===== src/rtl/demux1to3_buf.sv =====
// Buffered 1-to-3 valid/ready demultiplexer.
// Each destination owns a 2-entry FIFO, so one stalled consumer does not block the other destinations.
module demux1to3_buf #(
    parameter int unsigned size = 32
) (
    input  logic            clk,
    input  logic            rst,
    input  logic            in_valid,
    output logic            in_ready,
    input  logic [size-1:0] in_data,
    input  logic [1:0]      s,
    output logic            out1_valid,
    output logic            out2_valid,
    output logic            out3_valid,
    input  logic            out1_ready,
    input  logic            out2_ready,
    input  logic            out3_ready,
    output logic [size-1:0] out1_data,
    output logic [size-1:0] out2_data,
    output logic [size-1:0] out3_data,
    output logic [7:0]      drop_cnt
);

    logic [size-1:0] r_mem [3][2];
    logic [2:0]      r_wr_ptr;
    logic [2:0]      r_rd_ptr;
    logic [1:0]      r_cnt [3];
    logic [7:0]      r_drop_cnt;

    logic [2:0] w_full;
    logic [2:0] w_valid;
    logic [2:0] w_oready;
    logic [2:0] w_push;
    logic [2:0] w_pop;
    logic       w_accept;
    logic       w_drop;

    always_comb begin
        w_oready = {out3_ready, out2_ready, out1_ready};
        for (int unsigned k = 0; k < 3; k++) begin
            w_full[k]  = (r_cnt[k] == 2'd2);
            w_valid[k] = (r_cnt[k] != 2'd0);
        end
        // Ready never looks at the consumer side: a full FIFO refuses even when being popped.
        case (s)
            2'b00:   in_ready = !w_full[0];
            2'b01:   in_ready = !w_full[1];
            2'b10:   in_ready = !w_full[2];
            default: in_ready = 1'b1;
        endcase
        w_accept = in_valid & in_ready;
        w_drop   = w_accept & (s == 2'b11);
        w_push   = {w_accept & (s == 2'b10),
                    w_accept & (s == 2'b01),
                    w_accept & (s == 2'b00)};
        w_pop    = w_valid & w_oready;
    end

    always_ff @(posedge clk) begin
        if (rst) begin
            for (int unsigned k = 0; k < 3; k++) begin
                r_mem[k][0] <= '0;
                r_mem[k][1] <= '0;
                r_cnt[k]    <= '0;
            end
            r_wr_ptr <= '0;
            r_rd_ptr <= '0;
        end else begin
            for (int unsigned k = 0; k < 3; k++) begin
                if (w_push[k]) begin
                    r_mem[k][r_wr_ptr[k]] <= in_data;
                    r_wr_ptr[k]           <= ~r_wr_ptr[k];
                end
                if (w_pop[k]) begin
                    r_rd_ptr[k] <= ~r_rd_ptr[k];
                end
                case ({w_push[k], w_pop[k]})
                    2'b10:   r_cnt[k] <= r_cnt[k] + 2'd1;
                    2'b01:   r_cnt[k] <= r_cnt[k] - 2'd1;
                    default: r_cnt[k] <= r_cnt[k];
                endcase
            end
        end
    end

    always_ff @(posedge clk) begin
        if (rst) begin
            r_drop_cnt <= '0;
        end else if (w_drop && (r_drop_cnt != '1)) begin
            r_drop_cnt <= r_drop_cnt + 8'd1;
        end
    end

    assign out1_valid = w_valid[0];
    assign out2_valid = w_valid[1];
    assign out3_valid = w_valid[2];
    assign out1_data  = r_mem[0][r_rd_ptr[0]];
    assign out2_data  = r_mem[1][r_rd_ptr[1]];
    assign out3_data  = r_mem[2][r_rd_ptr[2]];
    assign drop_cnt   = r_drop_cnt;

endmodule


===== config.mk =====
export PLATFORM = asap7
export DESIGN_NAME = demux1to3_buf
export DESIGN_NICKNAME = d
export VERILOG_FILES = /design/src/rtl/demux1to3_buf.sv
export SDC_FILE = /design/constraint.sdc
export NUM_CORES = 1
export LEC_CHECK = 0
export BUFFER_PORTS_ARGS = -buffer_cell BUFx2_ASAP7_75t_R
export CAP_MARGIN = 20
export CORE_ASPECT_RATIO = 1.4
export CORE_UTILIZATION = 54
export CORNER = BC
export CTS_BUF_LIST = BUFx8_ASAP7_75t_R
export DETAILED_ROUTE_END_ITERATION = 10
export GPL_TIMING_DRIVEN = 1
export MAX_ROUTING_LAYER = M5
export PLACE_DENSITY_LB_ADDON = 0.2
export SETUP_SLACK_MARGIN = 50.0
export SLEW_MARGIN = 20
export SYNTH_ARGS = -nofsm -noshare
export SYNTH_HDL_FRONTEND = slang
export SYNTH_SLANG_ARGS = --single-unit

===== constraint.sdc =====
# times in ps, capacitances in fF
create_clock -name clk -period 190 [get_ports clk]
set_input_delay 0 -clock clk [delete_from_list [all_inputs] [get_ports clk]]
set_output_delay 0 -clock clk [all_outputs]
set_load 1 [all_outputs]

== Word level (Yosys, flattened, before mapping) ==
Memory sizes are Yosys's and may differ from the RTL's.
Cells that the tools add are included.
Storage, ports and cells
  RAM bits: 198
  logic and storage cells: 526
  output and inout bits: 108
  memories kept: 2
  register bits after elaboration: 14
Cells by class
  magnitude comparators: 9
  bitwise operators: 219
  add/sub/neg operators: 7
  muxes and demuxes: 255
  reductions and logical operators: 14
  equality and inequality tests: 13
Memories
  r_mem: depth 3, width 64, rd ports 3, clocked after Yosys merged registers in 0, write ports 3, RTL line 24  | logic [size-1:0] r_mem [3][2];
  r_cnt: depth 3, width 2, rd ports 3, clocked after Yosys merged registers in 0, write ports 3, RTL line 27  | logic [1:0] r_cnt [3];
Operators with widths (count)
  $mux 32: 12
  $mux 1: 227
  $or 1x1->1: 201
  $mux 64: 3
  $demux 32 s1: 3
  $mux 2: 9
  $eq 2x2->1 const B: 8
  $ge 2x2->1 const B: 6
  $not 1->2: 6
  $add 8x1->8 const B: 1
  $eq 2x1->1 const B: 4
  $ne 8x8->1 const B: 1
  $add 2x1->2 const B: 3
  $lt 2x1->1 const B: 3
  $not 1->1: 6
  $reduce_bool 2->1: 3
  $reduce_or 2->1: 3
  $sub 2x1->2 const B: 3
  $and 1x1->1: 5
  $logic_and 1x1->1: 4
  $and 3x3->3: 1
  $logic_not 1->1: 3
  $pmux 1 s3: 1
  $logic_not 2->1: 1

== Depth between registers and ports, before layout ==
Gate-level depths: netlist (run 1).
An unclocked memory read counts as a cell.
  word-level depth: 13
  mapped depth: 8

== Worst setup path before layout (run 1) ==
No wires, ideal clock.
  path type: register to register
  start: memory r_cnt[1][0]
  end: memory r_mem[0][100] (netlist bit)
  slack: -7.2 ps
  data arrival time: 182.1 ps
  stages on the path, launching flop included: 7
  path buffers: 1
  clock period less this slack: 197.2 ps
  setup time: 15.1 ps
  cell sequence: DFFHQNx1 INVx1 OA31x2 OA31x2 AND4x2 BUFx6f AO22x2
RTL lines (RTL line)
  from (decl): 27
  to (decl): 24

== Worst setup path in the final report (run 1) ==
  start: register r_rd_ptr[2]
  end: output port out3_data[19]
On the way
  word-level cells in the longest chain between the ends: 4
RTL lines
  from (decl): RTL line 26  | logic [2:0] r_rd_ptr;
  from (signal, indexed assignment): RTL line 75  | r_rd_ptr[k] <= ~r_rd_ptr[k];
  $not 1->2 (not written as such): RTL line 99  | assign out3_data = r_mem[2][r_rd_ptr[2]];
  $mux 32 (not written as such) (3 in series): RTL line 99
  to (decl): RTL line 20  | output logic [size-1:0] out3_data,
Every way passes these cells. The select of a mux whose other input is x is not followed.

==> results of run 1 <==
-- power by group --
group	internal, mW	switching, mW
Combinational	0.333	0.262
Clock	0.703	0.603
Sequential	1.74	0.0305
Total	2.77	0.896
-- final timing paths --
| kind | from | endpoint |
|---|---|---|
| worst max-delay path | r_rd_ptr[2]$_SDFFE_PP0P_ | out3_data[19] |
| worst min-delay path | out3_ready | r_cnt[2][1]$_DFFE_PP_ |
| worst max register to register | r_cnt[1][0]$_SDFFCE_PN0P_ | r_mem[0][45]$_SDFFCE_PN0P_ |
| worst min register to register | r_mem[0][17]$_SDFFCE_PN0P_ | r_mem[0][17]$_SDFFCE_PN0P_ |
-- cell type report --
type | instances | area (um2)
Clock buffer | 29 | 5.074
Clock inverter | 13 | 0.6269
Fill cell | 1176 | 62.55
Inverter | 182 | 8.121
Multi-Input combinational cell | 616 | 69.66
Sequential cell | 212 | 61.86
Tap cell | 140 | 4.082
Timing Repair Buffer | 455 | 44.19
-- worst max-delay path, stage by stage (launching register included) --
cell	delay, ps
DFFHQNx2_ASAP7_75t_R	51
BUFx12f_ASAP7_75t_R	20
NAND2x1_ASAP7_75t_R	17
OA21x2_ASAP7_75t_R	18
BUFx2_ASAP7_75t_R	13
-- cells by family after synthesis --
kind of cell	after synthesis	synth area share, %
buffers and inverters	266	10.41
AND/OR/NAND/NOR	221	14.20
XOR/XNOR	6	0.6851
flip-flops	212	44.02
AO/OA/AOI/OAI	386	30.69
-- cell usage in the layout, fill, tap and decap left out, types with 4 or more instances in the layout --
master                  n
AND2x2_ASAP7_75t_R     12
AND3x1_ASAP7_75t_R     37
AND3x4_ASAP7_75t_R      6
AO21x1_ASAP7_75t_R    100
AO22x2_ASAP7_75t_R     96
AOI211x1_ASAP7_75t_R    4
AOI21x1_ASAP7_75t_R     7
BUFx12f_ASAP7_75t_R    21
BUFx2_ASAP7_75t_R     227
BUFx3_ASAP7_75t_R     135
BUFx6f_ASAP7_75t_R     67
BUFx8_ASAP7_75t_R      29
DFFHQNx1_ASAP7_75t_R  209
INVx1_ASAP7_75t_R     182
INVx2_ASAP7_75t_R      11
NAND2x1_ASAP7_75t_R    42
NAND2x2_ASAP7_75t_R    66
NOR2x1_ASAP7_75t_R     35
OA211x2_ASAP7_75t_R    66
OA21x2_ASAP7_75t_R    106
OR3x1_ASAP7_75t_R      10
XNOR2x2_ASAP7_75t_R     5
-- through the flow --
step,cells,cell area (um2)
after global placement,1342,153.7
final,1647,193.6
after floorplan,1091,141.0
after CTS,1615,187.5
after detailed placement,1342,153.7
after global routing,1647,193.6
-- metal layers --
metal | share of wire, % | vias up | GRT usage [%]
M4 | 10 | 148 | 2.232
M3 | 53 | 770 | 30.56
M5 | 3.9 | 0 | 3.373
M7 | 0 | - | -
M6 | 0 | 0 | -
M1 | - | 4454 | -
M2 | 33 | 6219 | 28.60
-- what timing repair did --
item	4_1_cts	5_1_grt
pin swaps	58	43
setup buffers	45	26
endpoints found under the hold margin	208	0
hold buffers	149	0
setup endpoints to repair	306	317
resized for setup	284	100
cloned	37	6
-- registers in the layout, summed over array words and instances (netlist names) --
| signal | flops |
|---|---|
| drop_cnt | 8 |
| r_cnt | 6 |
| r_mem | 192 |
| r_rd_ptr | 3 |
| r_wr_ptr | 3 |
==> impl_summary.log, run 1 <==
[metrics] outcome: finished, violations left
[metrics] failing checks: setup timing
[metrics] Layout area overhead: 37.86%
[metrics] largest fanout on the critical path: 32
[metrics] first-pass GRT wire length: 5655 um
[metrics] vias per std cell: 7.038
[metrics] per-cell routed wire length: 2.306 um
[metrics] sequential share of the synthesized area: 44.02%
[metrics] pwr dens: 18950 nW/um2
[metrics] share of the synthesized area in the top cell type: 44.02%
[metrics] total via count after detailed routing: 11.59k
[metrics] slack of the worst reg-to-reg path: -4 ps
[metrics] net count after synthesis: 1131
[metrics] arrival time worst endpoint: 202 ps
[metrics] fmax: 4.954 GHz
[metrics] detailed placement HPWL: 2034 um
[metrics] CTS H-tree depth: 1
[metrics] CTS Buffer Depth: 3
[metrics] weighted congestion reported at the end of routability-driven placement: 0.5758
[metrics] maximum vdd ir drop: 8.176 mV
[metrics] Worst Setup End Kind: output pin
[metrics] count leader, synth: DFFHQNx1_ASAP7_75t_R
[metrics] Vert. Die Dim: 21.08 um
[metrics] number of antenna-violating nets in the routed design: 0
[metrics] Synth Flop Type: DFFHQNx1_ASAP7_75t_R
[metrics] Worst Clk Skew: 5.789 ps
[metrics] ranking of synthesized cells by area: DFFHQNx1_ASAP7_75t_R (44%), OA21x2_ASAP7_75t_R (7.7%), NAND2x1_ASAP7_75t_R (6.7%)
[metrics] number of search-and-repair iterations in the first detailed-routing pass: 4
[metrics] NumNets Final: 1530
[metrics] transition time at the pin with the least slew margin: 133.4 ps
[metrics] share of post-route cells with drive strength above 1: 57.73%
[metrics] clock insertion delay at the later pin of the skew report: 63 ps
[metrics] Slew Viols, Final: 0
[metrics] Chip Width: 15.63 um
[metrics] launching element type of the critical path: register
[metrics] worst slew slack as a fraction of its limit: 58.32%
[metrics] M2 routed wirelength after detailed routing: 1242 um
[metrics] setup repair after global routing missed its margin: yes
[metrics] final design utilization: 75.58%
[metrics] fin crit period: 201.8 ps
[metrics] core area: 256.2 um2
[metrics] via count of the first global-routing pass: 10.76k
[metrics] flop and latch count out of synthesis: 212
[metrics] count of maximum capacitance violations: 0
[metrics] worst min path class: input pin to register
[metrics] period utilization: 106.2%
[metrics] async set or reset register ratio after synthesis: 0%
[metrics] final number of setup-violating endpoints: 101
[metrics] setup TNS after final layout: -290.7 ps
[metrics] number of warnings issued by yosys: 2
[metrics] largest net degree at the start of global routing: 51
[metrics] cell count of the worst hold path: 6
[metrics] pre-CTS setup slack: 0.1323 ps
[metrics] Yosys cell types: 36
[metrics] Post-Route WL: 3798 um
[metrics] most instantiated cells after synthesis: DFFHQNx1_ASAP7_75t_R (212), INVx1_ASAP7_75t_R (181), NAND2x1_ASAP7_75t_R (108)
[metrics] M4 routed wirelength: 396 um
[metrics] area of the die: 329.5 um2
[metrics] classification of the worst setup path: register to output pin
[metrics] final number of hold-violating endpoints: 0
[metrics] Pwr Total: 3.668 mW
[metrics] first-iteration detailed-routing DRC count: 211
[metrics] tightest hold margin: 2.890 ps
[metrics] effective utilization at floorplan: 54.83%
[metrics] data required time of the critical path: 190 ps
[metrics] Remaining Overflow, GRT: 0
[metrics] M3 wire length: 2008 um
[metrics] antenna fix cells: 0
[metrics] cts bufs inserted: 23
[metrics] Post-Syn Area: 140.4 um2
[metrics] minimum setup slack in the final design: -11.85 ps
[metrics] Gate Count Post-Synth: 1091
[metrics] count of buffers inserted at the top-level ports: 147
[metrics] Rows: 70
[metrics] root cell of the clock tree: BUFx8_ASAP7_75t_R
[metrics] static leakage: 148.6 nW
[metrics] CTS Sinks: 212
[metrics] Post-route DRC: 0
[metrics] Synth area leader: DFFHQNx1_ASAP7_75t_R
[metrics] Overall Global Routing Usage: 17.52%
[metrics] CTS tree: done
[metrics] average footprint of a synthesized cell: 0.1287 um2
[metrics] I/O pin total: 148
[metrics] cell count of the worst reg-to-reg path: 8
[metrics] Clock transition at path regs: 12 ps
Power figures use the tool's default switching activity.
==> inputs of run 2 (changes only) <==
--- a/config.mk
+++ b/config.mk
@@ -7,7 +7,7 @@
 export LEC_CHECK = 0
 export BUFFER_PORTS_ARGS = -buffer_cell BUFx2_ASAP7_75t_R
 export CAP_MARGIN = 20
-export CORE_ASPECT_RATIO = 1.4
+export CORE_ASPECT_RATIO = 0.5
 export CORE_UTILIZATION = 54
 export CORNER = BC
 export CTS_BUF_LIST = BUFx8_ASAP7_75t_R
==> constraint.sdc (replaced) <==
# times in ps, capacitances in fF
create_clock -name clk -period 190 [get_ports clk]
set_input_delay 28.5 -clock clk [delete_from_list [all_inputs] [get_ports clk]]
set_output_delay 28.5 -clock clk [all_outputs]
set_load 1 [all_outputs]
==> run 2 against run 1 <==
Clock-buffer cell count decreased by 4. Worst setup slack worse by 19 ps. Via count increased by 0.52%. Worst hold slack lost 1.2 ps. Largest cell class unchanged. The flow still finishes with violations (setup timing). Flip-flop and latch count unchanged. Critical endpoint is now out3_data[0]. Wire length increased by 3.1%. Maximum frequency down 8.7%. Register-to-register slack got worse by 14 ps. Power down 4.2%.
==> impl_summary.log, run 2 (synthesis results as in run 1) <==
[metrics] maximum vdd ir drop: 8.828 mV
[metrics] Remaining Overflow, GRT: 0
[metrics] final number of setup-violating endpoints: 257
[metrics] Vert. Die Dim: 13.40 um
[metrics] worst min path class: input pin to register
[metrics] total internal power: 2.642 mW
[metrics] Switching Fraction: 24.81%
[metrics] final design utilization: 73.74%
[metrics] Post-Route WL: 3916 um
[metrics] part of the total power dissipated in sequential elements: 50.2%
[metrics] minimum setup slack in the final design: -31.07 ps
[metrics] transition time at the pin with the least slew margin: 110.8 ps
[metrics] static leakage: 143.8 nW
[metrics] cell count of the worst reg-to-reg path: 9
[metrics] first-pass GRT wire length: 5754 um
[metrics] setup TNS after final layout: -3639 ps
[metrics] area of the die: 332.5 um2
[metrics] post-layout instance area: 185.6 um2
[metrics] count of maximum capacitance violations: 0
[metrics] largest net degree at the start of global routing: 54
[metrics] NumNets Final: 1458
[metrics] CTS Buffer Depth: 3
[metrics] CTS Sinks: 212
[metrics] pwr dens: 18940 nW/um2
[metrics] classification of the worst setup path: register to output pin
[metrics] largest fanout on the critical path: 8
[metrics] antenna fix cells: 0
[metrics] core area: 251.7 um2
[metrics] number of non-filler instances in the completed layout: 1514
[metrics] Layout area overhead: 32.14%
[metrics] vias per std cell: 7.696
[metrics] Clock transition at path regs: 13 ps
[metrics] placed standard-cell area: 154.3 um2
[metrics] origin of the critical flop-to-flop path: r_cnt[0][0]$_SDFFCE_PN0P_
[metrics] launching element type of the critical path: register
[metrics] final number of hold-violating endpoints: 0
[metrics] slack of the worst reg-to-reg path: -18 ps
[metrics] cell count of the worst hold path: 4
[metrics] Largest Register: r_mem
[metrics] share of post-route cells with drive strength above 1: 54.26%
[metrics] Rows: 41
[metrics] Chip Width: 24.81 um
[metrics] pre-CTS setup slack: -9.044 ps
[metrics] instance count after placement with tap cells included: 1300
[metrics] Slew Viols, Final: 0
[metrics] leading cell types in the layout, fill and taps excluded: DFFHQNx1_ASAP7_75t_R (209), INVx1_ASAP7_75t_R (187), BUFx2_ASAP7_75t_R (157)
[metrics] tightest hold margin: 1.704 ps
[metrics] CTS tree: done
[metrics] count of buffers inserted at the top-level ports: 147
[metrics] number of search-and-repair iterations in the first detailed-routing pass: 4
[metrics] critical register-to-register path endpoint: r_mem[0][175]$_SDFFCE_PN0P_
[metrics] effective utilization at floorplan: 55.81%
[metrics] detailed placement HPWL: 2158 um
[metrics] hold path endpoint: r_mem[0][58]$_SDFFCE_PN0P_
[metrics] Largest register FFs: 192
[metrics] data required time of the critical path: 162 ps
[metrics] root cell of the clock tree: BUFx8_ASAP7_75t_R
[metrics] CTS H-tree depth: 1
[metrics] part of the power in the clock network: 34.0%
[metrics] total via count after detailed routing: 11.65k
[metrics] Worst Min Path Start: in_data[26]
[metrics] fin crit period: 221.1 ps
[metrics] I/O pin total: 148
[metrics] Overall Global Routing Usage: 17.78%
[metrics] Net Sw Power: 0.8720 mW
[metrics] most common cell after layout, fill and taps aside: DFFHQNx1_ASAP7_75t_R
[metrics] first-iteration detailed-routing DRC count: 201
[metrics] per-cell routed wire length: 2.587 um
[metrics] Post-route DRC: 0
[metrics] Comb pwr share: 15.8%
[metrics] Worst Setup End Kind: output pin
[metrics] Worst Clk Skew: 4.032 ps
[metrics] via count of the first global-routing pass: 10.51k
[metrics] setup repair after global routing missed its margin: yes
[metrics] cts bufs inserted: 22
[metrics] clock insertion delay at the later pin of the skew report: 62 ps
[metrics] weighted congestion reported at the end of routability-driven placement: 0.5937
[metrics] Pwr Total: 3.515 mW
[metrics] arrival time worst endpoint: 193 ps
[metrics] fmax: 4.524 GHz
[metrics] outcome: finished, violations left
[metrics] period utilization: 116.4%
[metrics] number of antenna-violating nets in the routed design: 0
[metrics] worst slew slack as a fraction of its limit: 65.36%
[metrics] failing checks: setup timing
## run 2: cell types whose count changed in the layout (fill, tap and decap cells not counted), moves of 3 or more
cell | before | now
AO22x1_ASAP7_75t_R | 0 | 11
AO22x2_ASAP7_75t_R | 96 | 85
BUFx2_ASAP7_75t_R | 227 | 157
BUFx6f_ASAP7_75t_R | 67 | 70
BUFx8_ASAP7_75t_R | 29 | 25
INVx1_ASAP7_75t_R | 182 | 187
INVx2_ASAP7_75t_R | 11 | 5
NAND2x1_ASAP7_75t_R | 42 | 47
NAND2x2_ASAP7_75t_R | 66 | 61
## run 2: critical path: stages (launching register included)
cell and delay, ps:
DFFHQNx2_ASAP7_75t_R 42, BUFx6f_ASAP7_75t_R 20, BUFx12f_ASAP7_75t_R 18, NAND2x1_ASAP7_75t_R 12, OA21x2_ASAP7_75t_R 17, BUFx2_ASAP7_75t_R 13
## run 2: power groups by stage
| stage | combinational (mW) | clock [mW] | sequential (mW) |
|---|---|---|---|
| 6_report | 0.556 | 1.19 | 1.77 |
| 5_1_grt | 0.574 | 1.24 | 1.77 |
| 4_1_cts | 0.521 | 1.19 | 1.76 |
| 3_5_place_dp | 0.398 | 0 | 1.81 |
| 3_3_place_gp | 0.396 | 0 | 1.81 |
| 2_1_floorplan | 0.261 | 0 | 1.81 |
## run 2: worst max-delay path by stage
stage	endpoint	slack, ps	from	depth (start not counted)
after global routing	out1_data[9]	-37	r_rd_ptr[0]$_SDFFE_PP0P_	5
final	out3_data[0]	-31	r_rd_ptr[2]$_SDFFE_PP0P_	5
after global placement	r_mem[0][121]$_SDFFCE_PN0P_	-8	s[1]	7
after floorplan	r_mem[0][100]$_SDFFCE_PN0P_	-5	r_cnt[1][0]$_SDFFCE_PN0P_	6
after CTS	out2_data[29]	-29	r_rd_ptr[1]$_SDFFE_PP0P_	5
after detailed placement	r_mem[0][96]$_SDFFCE_PN0P_	-9	s[1]	7
## run 2: layout make-up
type	count	area (um2)
clock inverter	13	0.5686
inverter	182	8.121
tap	82	2.391
fill	1198	66.08
clock buffer	25	4.374
multi-input combinational	616	69.42
timing repair buffer	384	38.86
sequential	212	61.86
## run 2: what timing repair did
item                       4_1_cts  5_1_grt
hold endpoints to repair       196        0
setup buffers                   34       25
hold buffers                    76        0
cloned                          37        4
pin swaps                       79       55
resized for setup              229      122
setup endpoints to repair      314      317
## run 2: routing by layer
layer	routed length, um	vias to the layer above	track usage, %
M2	1354	6260	33.16
M1	-	4306	-
M4	616	154	4.431
M3	1822	931	26.33
M6	0	0	-
M7	0	-	-
M5	123	0	2.598
==> inputs of run 3 (changes only) <==
--- a/config.mk
+++ b/config.mk
@@ -15,7 +15,6 @@
 export GPL_TIMING_DRIVEN = 1
 export MAX_ROUTING_LAYER = M5
 export PLACE_DENSITY_LB_ADDON = 0.2
-export SETUP_SLACK_MARGIN = 50.0
 export SLEW_MARGIN = 20
 export SYNTH_ARGS = -nofsm -noshare
 export SYNTH_HDL_FRONTEND = slang
==> run 3 against run 2 <==
The run still ends with setup timing unresolved. Cell count decreased by 3.8%. Critical path depth unchanged. Register-to-register slack improved by 10 ps. Combinational power decreased by 8.1%. Largest power group unchanged.
==> impl_summary.log, run 3 (synthesis results as in run 1) <==
[metrics] outcome: finished, violations left
[metrics] failing checks: setup timing
[metrics] first-pass GRT wire length: 5293 um
[metrics] CTS Sinks: 212
[metrics] first-iteration detailed-routing DRC count: 278
[metrics] Largest register FFs: 192
[metrics] period utilization: 117.7%
[metrics] Vert. Die Dim: 13.40 um
[metrics] fmax: 4.471 GHz
[metrics] I/O pin total: 148
[metrics] largest net degree at the start of global routing: 71
[metrics] antenna fix cells: 0
[metrics] cell count of the worst hold path: 4
[metrics] Layout area overhead: 25.83%
[metrics] fin crit period: 223.6 ps
[metrics] clock insertion delay at the later pin of the skew report: 62 ps
[metrics] M2 routed wirelength after detailed routing: 1338 um
[metrics] hold path endpoint: r_mem[0][37]$_SDFFCE_PN0P_
[metrics] maximum vdd ir drop: 7.902 mV
[metrics] core area: 251.7 um2
[metrics] slack of the worst reg-to-reg path: -8 ps
[metrics] NumNets Final: 1404
[metrics] post-layout instance area: 176.7 um2
[metrics] M3 wire length: 1653 um
[metrics] largest fanout on the critical path: 8
[metrics] Chip Width: 24.81 um
[metrics] tightest hold margin: 1.478 ps
[metrics] Overall Global Routing Usage: 16.08%
[metrics] pwr dens: 20020 nW/um2
[metrics] critical register-to-register path endpoint: r_mem[0][10]$_SDFFCE_PN0P_
[metrics] most common cell after layout, fill and taps aside: DFFHQNx1_ASAP7_75t_R
[metrics] first element of the critical path: r_rd_ptr[2]$_SDFFE_PP0P_
[metrics] count of maximum capacitance violations: 0
[metrics] cell count of the worst reg-to-reg path: 6
[metrics] cts bufs inserted: 23
[metrics] Worst Min Path Start: in_data[5]
[metrics] setup repair after global routing missed its margin: yes
[metrics] vias per std cell: 7.747
[metrics] classification of the worst setup path: register to output pin
[metrics] Rows: 41
[metrics] share of post-route cells with drive strength above 1: 48.62%
[metrics] Worst Setup End Kind: output pin
[metrics] count of buffers inserted at the top-level ports: 147
[metrics] Worst Clk Skew: 4.565 ps
[metrics] number of search-and-repair iterations in the first detailed-routing pass: 4
[metrics] Post-route DRC: 0
[metrics] pre-CTS setup slack: -4.779 ps
[metrics] final number of hold-violating endpoints: 0
[metrics] final design utilization: 70.22%
[metrics] total via count after detailed routing: 11.28k
[metrics] worst slew slack as a fraction of its limit: 62.92%
[metrics] weighted congestion reported at the end of routability-driven placement: 0.5912
[metrics] fill cell instance count of the final layout: 1284
[metrics] CTS H-tree depth: 1
[metrics] Remaining Overflow, GRT: 0
[metrics] placed standard-cell area: 153.8 um2
[metrics] number of antenna-violating nets in the routed design: 0
[metrics] origin of the critical flop-to-flop path: r_wr_ptr[0]$_SDFFE_PP0P_
[metrics] CTS tree: done
[metrics] launching element type of the critical path: register
[metrics] top sig layer: M5
[metrics] transition time at the pin with the least slew margin: 118.7 ps
[metrics] CTS Buffer Depth: 3
[metrics] setup TNS after final layout: -2901 ps
[metrics] static leakage: 129.8 nW
[metrics] final number of setup-violating endpoints: 181
[metrics] M4 routed wirelength: 539 um
[metrics] arrival time worst endpoint: 195 ps
[metrics] Post-Route WL: 3645 um
[metrics] detailed placement HPWL: 2151 um
[metrics] leading cell types in the layout, fill and taps excluded: DFFHQNx1_ASAP7_75t_R (209), INVx1_ASAP7_75t_R (184), BUFx2_ASAP7_75t_R (177)
[metrics] Clock transition at path regs: 13 ps
[metrics] data required time of the critical path: 162 ps
[metrics] area of the die: 332.5 um2
[metrics] Slew Viols, Final: 0
[metrics] effective utilization at floorplan: 55.81%
[metrics] via count of the first global-routing pass: 9998
[metrics] worst min path class: input pin to register
[metrics] root cell of the clock tree: BUFx8_ASAP7_75t_R
[metrics] per-cell routed wire length: 2.503 um
[metrics] minimum setup slack in the final design: -33.64 ps
[metrics] Largest Register: r_mem
[run 3: worst max path at each step]
stage	end	slack, ps	cells past startpoint
finish	out3_data[9]	-34	5
global route	out3_data[8]	-40	5
CTS	out1_data[3]	-29	5
detailed placement	r_mem[0][92]$_SDFFCE_PN0P_	-5	8
global placement	r_mem[0][92]$_SDFFCE_PN0P_	-1	8
floorplan	r_mem[0][100]$_SDFFCE_PN0P_	-5	6
[run 3: area by class of cell]
cell class                 count  area [um2]  share of cell area [%]
clock inverter                 7      0.3645                  0.2063
clock buffer                  28       4.899                   2.772
tap                           82       2.391                   1.353
inverter                     182       8.004                   4.529
timing repair buffer         330       31.30                   17.71
sequential                   212       61.86                   35.01
multi-input combinational    615       67.90                   38.42
[run 3: power breakdown]
group          switching (mW)  total, mW  internal [mW]
combinational           0.240      0.511          0.271
sequential             0.0297       1.77           1.74
clock                   0.586       1.26          0.674
total                   0.856       3.54           2.68
[run 3: what timing repair did]
item                                    4_1_cts  5_1_grt
pin swaps                                    18       40
resized for setup                            99      103
endpoints found under the hold margin       196        2
cloned                                       12       11
hold buffers                                 81        2
setup buffers                                10        8
endpoints found under the setup margin       97      157
[run 3: critical path, stage by stage, from the launching register on]
cell and delay [ps]:
DFFHQNx2_ASAP7_75t_R 44, BUFx6f_ASAP7_75t_R 20, BUFx12f_ASAP7_75t_R 19, NAND2x2_ASAP7_75t_R 10, OA21x2_ASAP7_75t_R 17, BUFx3_ASAP7_75t_R 12
[run 3: stage by stage]
step,instances,power (mW)
after detailed placement,1298,2.209
after global placement,1298,2.206
after CTS,1436,3.498
after global routing,1456,3.609
final,1456,3.538
after floorplan,1091,2.068
[run 3: layer usage]
layer | up-vias | global-route usage [%]
M7 | - | -
M1 | 4193 | -
M6 | 0 | -
M4 | 147 | 3.207
M3 | 900 | 23.89
M5 | 0 | 2.410
M2 | 6039 | 30.61
